<file path="src/rtl/count_mon_pkg.sv">
// Shared types and helpers for the modulo-N counter monitor.
package count_mon_pkg;

  localparam int CNT_W = 4;

  typedef enum logic [1:0] {
    SYNC  = 2'd0,
    TRACK = 2'd1,
    FAULT = 2'd2
  } mon_state_t;

  // Value the counter must show one edge after it sampled (prev, en).
  function automatic logic [CNT_W-1:0] next_count(input logic [CNT_W-1:0] prev,
                                                  input logic en,
                                                  input int m);
    if (!en) return prev;
    if (int'(prev) == m - 1) return '0;
    return prev + CNT_W'(1);
  endfunction

endpackage

</file>
<file path="src/rtl/count_monitor_sat_counter.sv">
// Saturating up-counter; holds at all-ones instead of rolling over.
module sat_counter #(
  parameter int W = 8
) (
  input  logic         CLK,
  input  logic         RSTn,
  input  logic         inc,
  output logic [W-1:0] q
);

  always_ff @(posedge CLK or negedge RSTn) begin
    if (!RSTn) begin
      q <= '0;
    end else if (inc && (q != '1)) begin
      q <= q + W'(1);
    end
  end

endmodule

</file>
<file path="src/rtl/count_monitor.sv">
// Receive-side checker for a modulo-N enable counter: sticky error, lock and wrap count.
// Optional BAD_EXP/BAD_GOT capture of the first violation is enabled by COUNT_MON_CAPTURE_EN.
module count_monitor
  import count_mon_pkg::*;
#(
  parameter int modulo_contador = 10,
  parameter int WRAP_W          = 8
) (
  input  logic              CLK,
  input  logic              RSTn,
  input  logic              ENABLE,
  input  logic [CNT_W-1:0]  COUNT_IN,
  input  logic              CLR_ERR,
  output logic              ERROR,
  output logic              WRAP_PULSE,
  output logic [WRAP_W-1:0] WRAPS,
  output logic              LOCKED
`ifdef COUNT_MON_CAPTURE_EN
  ,
  output logic [CNT_W-1:0]  BAD_EXP,
  output logic [CNT_W-1:0]  BAD_GOT
`endif
);

  mon_state_t       state;
  mon_state_t       state_nxt;
  logic [CNT_W-1:0] prev;
  logic             en_d;
  logic [CNT_W-1:0] exp_val;
  logic             in_range;
  logic             violation;
  logic             wrap_hit;
  logic             wrap_pulse_q;

  assign exp_val   = next_count(prev, en_d, modulo_contador);
  assign in_range  = int'(COUNT_IN) < modulo_contador;
  assign violation = !in_range || (COUNT_IN != exp_val);

  always_comb begin
    state_nxt = state;
    wrap_hit  = 1'b0;
    case (state)
      SYNC:  state_nxt = in_range ? TRACK : FAULT;
      TRACK: begin
        if (violation) begin
          state_nxt = FAULT;
        end else begin
          state_nxt = TRACK;
          wrap_hit  = en_d && (int'(prev) == modulo_contador - 1) && (COUNT_IN == '0);
        end
      end
      FAULT:   state_nxt = FAULT;
      default: state_nxt = SYNC;
    endcase
    // A clear always wins: re-lock from scratch and ignore this edge's sample.
    if (CLR_ERR) begin
      state_nxt = SYNC;
      wrap_hit  = 1'b0;
    end
  end

  always_ff @(posedge CLK or negedge RSTn) begin
    if (!RSTn) begin
      state        <= SYNC;
      prev         <= '0;
      en_d         <= 1'b0;
      wrap_pulse_q <= 1'b0;
    end else begin
      state        <= state_nxt;
      prev         <= COUNT_IN;
      en_d         <= ENABLE;
      wrap_pulse_q <= wrap_hit;
    end
  end

  sat_counter #(.W(WRAP_W)) u_wraps (
    .CLK  (CLK),
    .RSTn (RSTn),
    .inc  (wrap_hit),
    .q    (WRAPS)
  );

`ifdef COUNT_MON_CAPTURE_EN
  always_ff @(posedge CLK or negedge RSTn) begin
    if (!RSTn) begin
      BAD_EXP <= '0;
      BAD_GOT <= '0;
    end else if (CLR_ERR) begin
      BAD_EXP <= '0;
      BAD_GOT <= '0;
    end else if ((state != FAULT) && (state_nxt == FAULT)) begin
      BAD_EXP <= exp_val;
      BAD_GOT <= COUNT_IN;
    end
  end
`endif

  assign ERROR      = (state == FAULT);
  assign LOCKED     = (state == TRACK);
  assign WRAP_PULSE = wrap_pulse_q;

endmodule
</file>
<file path="config.mk">
export PLATFORM = ihp-sg13g2
export DESIGN_NAME = count_monitor
export DESIGN_NICKNAME = d
export VERILOG_FILES = /design/src/rtl/count_mon_pkg.sv /design/src/rtl/count_monitor_sat_counter.sv /design/src/rtl/count_monitor.sv
export SDC_FILE = /design/constraint.sdc
export NUM_CORES = 1
export LEC_CHECK = 0
export ABC_AREA = 1
export BUFFER_PORTS_ARGS = -buffer_cell sg13g2_buf_4
export CELL_PAD_IN_SITES_DETAIL_PLACEMENT = 1
export CELL_PAD_IN_SITES_GLOBAL_PLACEMENT = 2
export CORE_MARGIN = 20
export CORE_UTILIZATION = 30
export DETAILED_ROUTE_END_ITERATION = 16
export HOLD_SLACK_MARGIN = 0.15
export PLACE_DENSITY = 0.81
export SLEW_MARGIN = 20
export SYNTH_ARGS = -nofsm -noshare
export SYNTH_HDL_FRONTEND = slang
export SYNTH_SLANG_ARGS = --single-unit
</file>
<file path="constraint.sdc">
create_clock -name CLK -period 1 [get_ports CLK]
set_input_delay 0.2 -clock CLK [delete_from_list [all_inputs] [get_ports CLK]]
set_output_delay 0.2 -clock CLK [all_outputs]
set_load 0.03 [all_outputs]
</file>
==> flow_summary.yaml, run 1 <==
drt:
  ant_nets: 0
  drc: 0
  via_per_inst: 5.03
  drtPass1Iterations: 4
  vias: 945
  routed_wl_mm: 4.04
  wl_per_cell_um: 21.5
  drtIter0Drc: 35
global_routing:
  grt_busiest_layer: "Metal2"
  grt_max_degree: 9
  overflow: 0
  use_metal4_pct: 0
  antenna_found_initial: 0
  grt.total_usage_pct: 4.71
  use_metal3_pct: 6.60
  grt_pass1_wl_mm: 6.34
  use_metal2_pct: 13.1
  grt_pass1_vias: 1007
finish:
  layout.cells.most_common: "buf_1"
  fin_nets: 195
  drive_above_1_share_pct: 34.6
  n_antenna_cell: 0
  n_fill_cell: 357
  final_core_util_pct: 50.5
  layout_common_cells: "50 x buf_1, 23 x buf_4, 15 x nand3_1"
  final_area_mm2: 0.00242
  synthToLayoutAreaGrowth_pct: 61.4
sta:
  drv_fanout: 0
  slew_viol_final: 0
  rsz0062_at_grt: "yes"
  fmax_mhz: 880
  relSlewSlack_pct: 91.6
  worstMarginPinSlew_ns: 0.210
  hold_ws_ns: 0.175
  finalHoldViolations: 0
  period_share_pct: 114
  setup_ws_ns: -0.136
  finClkSkew_ns: 0.00616
  min_period_ns: 1.14
  setup_viol: 10
setup_path:
  path_buf_inv: 2
  worstSetupPathType: "flop to flop"
  worstSetupEndpointType: "flop"
  path_delay_family: "simple AND/OR/NAND/NOR gates"
  worstPathArrival_ns: 1.19
  worstPathMaxFanout: 4
  cpPeakStageDelay_ns: 0.19
  cp_data_required_time_ns: 1.06
  start_kind: "flop"
  cp_cell_sequence: "nand3_1, nor2_2, nand2_2, nor2_2, nand2_2, o21ai_1, buf_2, buf_2, xnor2_1"
  slowest_stage: "dfrbpq_2"
synthesis:
  yosysUniqueCellTypes: 16
  synthCells: 104
  synth_nets: 112
  synth-seq-area-share_pct: 52.2
  ys_warn_count: 1
  syn-cell-area_mm2: 0.00150
  post_synth.cell_area_avg_um2: 14.4
  ys_ff_latch: 16
status:
  failed_checks: "negative setup slack"
  outcome: "complete, but fails checks"
clocking:
  clk_latency_ns: 0.19
  cts_buffers: 5
  cts_tree: "built"
  clock_sinks: 16
  clk_path_buf_depth: 2
  cts_max_level: 2
  clk_transition_reported_paths_ns: 0.04
  root_buffer: "buf_4"
floorplanning:
  die_area_mm2: 0.0123
  core_area_mm2: 0.00480
  initial_core_util_pct: 31.3
  io-pin-count: 19
  dieHeight_um: 111
  die_width_um: 111
  tap_cells: 0
  rows: 18
power_and_ir_drop:
  power_density_mw_per_mm2: 582
  vdd_drop_max_uv: 11800
  leakage_uw: 0.141
placed_design:
  port_buffers: 18
  dpl_cell_area_mm2: 0.00202
  gp_congestion: 0.491
  detailed_place_hpwl_mm: 2.75
job:
  drv_cap: 0
hold_path:
  hold_path.class: "input pin to flop"
per-stage QoR:
step	setup WS, ns	instances	power, uW	setup TNS [ns]
3_3_place_gp	-0.154	155	998	-0.962
3_5_place_dp	-0.266	155	1000	-1.50
6_report	-0.136	188	1410	-0.826
4_1_cts	-0.0761	183	1400	-0.374
2_1_floorplan	-0.0902	104	932	-0.383
5_1_grt	-0.232	188	1460	-1.70
metal layers:
layer | vias to the layer above | wire (um)
Metal1 | 510 | -
Metal2 | 417 | 2430
Metal3 | 14 | 1560
Metal4 | 4 | 30
Metal5 | - | 17
where the power goes:
part | total, uW | switching, uW | internal (uW)
Clock | 389 | 172 | 217
Sequential | 869 | 6.39 | 862
Combinational | 153 | 80.4 | 72.3
Total | 1410 | 259 | 1150
worst reg2reg max path, delay by kind of cell, from the launching register on:
family,cells,stage delay (ns)
and+or+nand+nor,5,0.44
AOI/OAI and AO/OA,1,0.09
xor gates and xnor gates,1,0.08
buffers and inverters,2,0.22
DFF,1,0.19
layout make-up:
| cell class | count | area (um^2) | share of cell area, % |
|---|---|---|---|
| multi-input cells | 71 | 706 | 29.1 |
| repair buffers | 76 | 731 | 30.2 |
| flip-flops and latches | 16 | 795 | 32.8 |
| inverters | 17 | 98.0 | 4.04 |
| clock buffers | 8 | 94.3 | 3.89 |
state kept, by name, summed over array words and instances, names as in the netlist:
register / flops
u_wraps.q: 8
WRAP_PULSE: 1
state: 2
prev: 4
en_d: 1
synthesized netlist by cell type:
| master | count | area share (%) |
|---|---|---|
| inv_2 | 1 | 0.48 |
| nand2_2 | 3 | 2.2 |
| dfrbpq_1 | 16 | 52 |
| nand2_1 | 19 | 9.2 |
| nor2_2 | 1 | 0.72 |
| nand2b_1 | 1 | 0.60 |
| a21oi_1 | 7 | 4.2 |
| nor4_1 | 1 | 0.72 |
| nor2_1 | 16 | 7.7 |
| inv_1 | 16 | 5.8 |
| xnor2_1 | 4 | 3.9 |
| o21ai_1 | 1 | 0.60 |
| nor4_2 | 1 | 1.4 |
| nand3_1 | 15 | 9.1 |
| nor3_1 | 1 | 0.60 |
| nor2b_1 | 1 | 0.60 |
cell families after synthesis:
| group | Yosys count | synth area share, % |
|---|---|---|
| compound gates | 8 | 4.83 |
| xor+xnor | 4 | 3.86 |
| buf+inv | 17 | 6.28 |
| flops | 16 | 52.2 |
| simple gates | 59 | 32.9 |
timing repair:
action / in CTS / in global routing
setup buffers: 18 / 7
pin swaps: 9 / 17
hold buffers: 2 / 0
endpoints found under the setup margin: 10 / 10
cloned: 0 / 0
hold endpoints to repair: 2 / 0
gates resized for setup: 11 / 17
path summary, 6_finish.rpt:
check                        startpoint      endpoint  slack (ns)  cells past startpoint
min                         COUNT_IN[0]       prev[0]        0.17                      2
min in group asynchronous          RSTn  u_wraps.q[4]        0.19                      1
max in group asynchronous          RSTn  u_wraps.q[7]        0.54                      2
min reg2reg                u_wraps.q[4]  u_wraps.q[4]        0.33                      2
max reg2reg                u_wraps.q[2]  u_wraps.q[0]       -0.14                      9
max                        u_wraps.q[2]  u_wraps.q[0]       -0.14                      9
(Power assumes the default switching activity.)
==> inputs of run 2 (changes only) <==
Settings changed: ABC_CLOCK_PERIOD_IN_PS from default to 1000, CTS_CLUSTER_DIAMETER from default to 30, SKIP_LAST_GASP from default to 1.
==> run 2 against run 1 <==
  * The flow still finishes with violations (negative setup slack)
  * Worst hold slack better by 0.0038 ns
  * Via count down 0.95%
  * Global-route usage unchanged
  * Core utilization down 0.87 points
  * Sequential power about the same
  * Non-clock buffer count down 1
  * Setup slack worse by 0.0039 ns
  * Die area unchanged
  * Maximum frequency down 0.34%
  * Critical endpoint unchanged
  * Largest cell class unchanged
  * Largest power group unchanged
==> flow_summary.yaml, run 2 (same netlist as run 1, synthesis figures left out) <==
clocking:
  clock_sinks: 16
  clk_path_buf_depth: 2
  cts_buffers: 5
  clk_latency_ns: 0.19
  cts_max_level: 2
  cts_tree: "built"
  root_buffer: "buf_4"
  clk_transition_reported_paths_ns: 0.04
setup_path:
  worstSetupPathType: "flop to flop"
  cp_data_required_time_ns: 1.06
  r2r_start: "u_wraps.q[2]"
  start_kind: "flop"
  worstPathMaxFanout: 4
  worstPathArrival_ns: 1.20
  cp-startpoint: "u_wraps.q[2]"
  worstSetupEndpointType: "flop"
sta:
  fmax_mhz: 877
  finClkSkew_ns: 0.00428
  period_share_pct: 114
  slew_viol_final: 0
  tns_ns: -0.804
  drv_fanout: 0
  setup_viol: 10
  rsz0062_at_grt: "yes"
  relSlewSlack_pct: 91.6
  setup_ws_ns: -0.140
  worstMarginPinSlew_ns: 0.211
  finalHoldViolations: 0
  min_period_ns: 1.14
finish:
  ff_latch_area_um2: 795
  layout_common_cells: "51 x buf_1, 23 x buf_4, 17 x nand2_1"
  final_core_util_pct: 49.6
  drive_above_1_share_pct: 31.0
  layout.cells.most_common: "buf_1"
  synthToLayoutAreaGrowth_pct: 58.6
  fin_nets: 194
  largest_reg_flops: 8
  final_area_mm2: 0.00238
  multiInputGateArea_um2: 689
  reg.largest.list: "u_wraps.q (8), prev (4), state (2)"
  top_register: "u_wraps.q"
  n_fill_cell: 364
  n_antenna_cell: 0
drt:
  routed_wl_mm: 3.97
  dr_wl_metal3_mm: 1.59
  route.metal4.wl_um: 24
  drtIter0Drc: 27
  wl_metal2_mm: 2.35
  drc: 0
  vias: 936
  wl_per_cell_um: 21.2
  drtPass1Iterations: 4
  via_per_inst: 5.01
  ant_nets: 0
placed_design:
  dpl_cell_area_mm2: 0.00202
  gp_congestion: 0.491
  port_buffers: 18
  detailed_place_hpwl_mm: 2.75
global_routing:
  grt.total_usage_pct: 4.71
  grt_pass1_vias: 1007
  antenna_found_initial: 0
  overflow: 0
  grt_pass1_wl_mm: 6.34
  grt_max_degree: 9
power_and_ir_drop:
  power_density_mw_per_mm2: 587
  vdd_drop_max_uv: 11700
  leakage_uw: 0.142
  power_uw: 1400
status:
  outcome: "complete, but fails checks"
  failed_checks: "negative setup slack"
job:
  drv_cap: 0
floorplanning:
  dieHeight_um: 111
  die_area_mm2: 0.0123
  die_width_um: 111
  io-pin-count: 19
  tap_cells: 0
  rows: 18
  core_area_mm2: 0.00480
  initial_core_util_pct: 31.3
hold_path:
  hold_path.class: "input pin to flop"
  min_from: "COUNT_IN[0]"
## run 2: cell count changes in the layout (fill, tap and decap cells not counted), sizes merged
| cell | before | now |
|---|---|---|
| buf | 82 | 81 |
## run 2: repair_timing
item                                    4_1_cts  5_1_grt
hold buffers                                  2        0
pin swaps                                     9       11
endpoints found under the setup margin       10       10
gates resized for setup                       8       12
setup buffers                                18        7
hold endpoints to repair                      2        0
## run 2: routing by layer
layer	up-vias	share of wire, %	global-route usage, %
Metal5	-	0	0
Metal4	0	0.60	0
Metal1	509	-	-
Metal3	6	40	6.60
Metal2	421	59	13.1
## run 2: worst max-delay path, cell delays in order, from the launching register on
cell and delay [ns]:
dfrbpq_2 0.19, nand3_1 0.12, nor2_2 0.11, nand2_2 0.07, nor2_2 0.07, nand2_2 0.06
o21ai_1 0.09, buf_2 0.13, buf_2 0.09, xnor2_1 0.08
## run 2: where the power goes
part / internal, uW / switching [uW] / total (uW)
Combinational: 67.6 / 75.8 / 143
Sequential: 862 / 5.85 / 868
Clock: 217 / 170 / 387
## run 2: cell type report
cell class	count	share of cell area, %
Sequential cell	16	33.4
Timing Repair Buffer	75	29.6
Multi-Input combinational cell	71	28.9
Inverter	17	4.11
Clock buffer	8	3.96
## run 2: final timing paths
kind                       depth (start not counted)  slack [ns]            to
setup / recovery                                   9       -0.14  u_wraps.q[0]
setup reg to reg                                   9       -0.14  u_wraps.q[0]
max in group asynchronous                          2        0.54       prev[0]
hold reg to reg                                    2        0.33  u_wraps.q[4]
hold / removal                                     2        0.18       prev[0]
min in group asynchronous                          1        0.19  u_wraps.q[4]
## run 2: per-stage QoR
stage	hold WS (ns)	setup slack (ns)	instances
finish	0.179	-0.140	187
global placement	0.292	-0.154	155
global route	0.166	-0.219	187
floorplan	0.232	-0.0902	104
detailed placement	0.292	-0.266	155
CTS	0.173	-0.0761	183
==> inputs of run 3 (changes only) <==
Settings changed: SYNTH_HIERARCHICAL from default to 1.
==> run 3 against run 2 <==
  * The flow still finishes with violations (negative setup slack)
  * Clock power is essentially flat
  * Sequential share of layout area about the same
  * Sequential cell count unchanged
  * Area after synthesis up 6.5%
  * Final area is 0.23% higher
  * Routed wire length fell by 4.6%
  * Sequential power is 0.9% higher
  * Setup slack better by 0.050 ns
  * First-iteration DRC count shrank 22%
  * Synthesized cell count rose by 9.6%
==> flow_summary.yaml, run 3 <==
global_routing:
  grt_pass1_vias: 1001
  use_metal4_pct: 0
  grt_pass1_wl_mm: 5.97
  antenna_found_initial: 0
  grt.total_usage_pct: 4.42
  grt_max_degree: 9
  use_metal3_pct: 6.55
  grt_busiest_layer: "Metal2"
  overflow: 0
  use_metal2_pct: 11.8
finish:
  reg.largest.list: "u_wraps/q (8), prev (4), state (2)"
  fin_nets: 189
  largest_reg_flops: 8
  n_fill_cell: 367
  final_core_util_pct: 48.4
  top_register: "u_wraps/q"
  drive_above_1_share_pct: 35.7
  n_antenna_cell: 0
  layout_common_cells: "37 x buf_1, 23 x buf_4, 19 x nand2_2, 19 x nand3_1, 17 x inv_1"
  synthToLayoutAreaGrowth_pct: 49.2
  layout.cells.most_common: "buf_1"
sta:
  worstMarginPinSlew_ns: 0.235
  finalHoldViolations: 0
  period_share_pct: 109
  hold_ws_ns: 0.170
  setup_ws_ns: -0.0901
  min_period_ns: 1.09
  relSlewSlack_pct: 90.6
  fmax_mhz: 917
  rsz0062_at_grt: "yes"
  slew_viol_final: 0
  finClkSkew_ns: 0.00450
  drv_fanout: 0
  setup_viol: 11
synthesis:
  synthFlopType: "dfrbpq_1"
  synth_nets: 122
  ys_ff_latch: 16
  yosysTopAreaCell: "dfrbpq_1"
  synthSimpleGateAreaFrac_pct: 37.6
  yosys-top-cells-area: "dfrbpq_1 49%, nand2_1 13%, nand3_1 11%"
  synthMuxAreaShare_pct: 0
  yosysMostFrequentCell: "nand2_1"
  synthCells: 114
  synth-xor-area-share_pct: 3.63
  synth-compound-area-share_pct: 2.83
  yosysTopAreaCellShare_pct: 49.0
  synth_comb_area_leader: "simple AND/OR/NAND/NOR gates"
  yosysUniqueCellTypes: 19
  ys_warn_count: 4
  post_synth.cell_area_avg_um2: 14.0
  syn-cell-area_mm2: 0.00160
  synth_common_cells: "28 x nand2_1, 19 x inv_1, 19 x nand3_1, 16 x dfrbpq_1, 7 x nand2_2"
  synth-seq-area-share_pct: 49.0
floorplanning:
  tap_cells: 0
  core_area_mm2: 0.00493
  io-pin-count: 19
  initial_core_util_pct: 32.5
  die_width_um: 113
  die_area_mm2: 0.0128
  rows: 18
  dieHeight_um: 113
drt:
  routed_wl_mm: 3.79
  drtPass1Iterations: 4
  drtIter0Drc: 21
  ant_nets: 0
  wl_per_cell_um: 20.8
  drc: 0
  via_per_inst: 5.01
  vias: 912
clocking:
  clk_latency_ns: 0.19
  cts_max_level: 2
  cts_tree: "built"
  clock_sinks: 16
  clk_transition_reported_paths_ns: 0.04
  root_buffer: "buf_4"
  clk_path_buf_depth: 2
  cts_buffers: 5
power_and_ir_drop:
  leakage_uw: 0.153
  power_uw: 1410
  power_density_mw_per_mm2: 590
  vdd_drop_max_uv: 5180
placed_design:
  gp_congestion: 0.499
  port_buffers: 18
  detailed_place_hpwl_mm: 2.96
status:
  failed_checks: "negative setup slack"
  outcome: "complete, but fails checks"
setup_path:
  worstPathMaxFanout: 5
  worstPathArrival_ns: 1.16
  worstSetupPathType: "flop to flop"
  worstSetupEndpointType: "flop"
  cp_data_required_time_ns: 1.07
  start_kind: "flop"
job:
  drv_cap: 0
hold_path:
  hold_path.class: "input pin to flop"
[run 3: cell types whose count changed in the layout (fill, tap and decap cells not counted), moves of 2 or more]
cell / change
nor2_2: -6
buf_2: -2
inv_1: +3
nand2_2: +14
nand3_1: +4
buf_1: -14
nor2_1: -6
nand4_1: +2
a21oi_1: -2
[run 3: worst paths after layout]
check	depth (start not counted)	slack, ns	start	to
min	2	0.17	COUNT_IN[2]	prev[2]
min in group asynchronous	1	0.20	RSTn	u_wraps/q[7]
max in group asynchronous	2	0.56	RSTn	prev[1]
min reg2reg	2	0.32	u_wraps/q[4]	u_wraps/q[4]
max reg2reg	8	-0.09	state[0]	u_wraps/q[2]
max	8	-0.09	state[0]	u_wraps/q[2]
[run 3: worst max-delay path, cell delays in order, from the launching register on]
cell	delay, ns
dfrbpq_2	0.19
inv_2	0.03
nor2_2	0.06
nand2b_1	0.09
nor4_2	0.22
buf_2	0.17
buf_2	0.09
nand3_1	0.08
nand2_1	0.05
[run 3: power by group]
| part | total [uW] | internal [uW] | switching (uW) |
|---|---|---|---|
| clock | 388 | 217 | 171 |
| combinational | 144 | 70.6 | 73.5 |
| sequential | 876 | 869 | 7.35 |
[run 3: area by class of cell]
cell class	count	area [um^2]	share of cell area, %
Multi-Input combinational cell	78	780	32.7
Timing Repair Buffer	60	602	25.2
Clock buffer	8	94.3	3.95
Sequential cell	16	797	33.4
Inverter	20	114	4.79
[run 3: timing repair]
action,4_1_cts,5_1_grt
setup buffers,6,3
hold buffers,3,0
endpoints found under the hold margin,3,0
endpoints found under the setup margin,10,11
gates resized for setup,8,12
pin swaps,13,11
[run 3: routing by layer]
| layer | up-vias | wire, um |
|---|---|---|
| Metal4 | 0 | 31 |
| Metal3 | 6 | 1520 |
| Metal1 | 505 | - |
| Metal2 | 401 | 2240 |
| Metal5 | - | 0 |
[run 3: through the flow]
stage	setup TNS (ns)	instances	setup slack [ns]	instance area, um^2
floorplan	-0.586	114	-0.182	1630
global placement	-0.921	162	-0.141	2110
detailed placement	-1.22	162	-0.178	2110
CTS	-0.588	179	-0.0828	2320
global route	-1.70	182	-0.199	2390
finish	-0.707	182	-0.0901	2390
[run 3: logic make-up (layout without fill, tap and decap cells)]
group / Yosys count / after routing
xor gates and xnor gates: 4 / 4
AOI/OAI and AO/OA: 5 / 5
and+or+nand+nor: 69 / 69
buffers and inverters: 20 / 88
DFF: 16 / 16
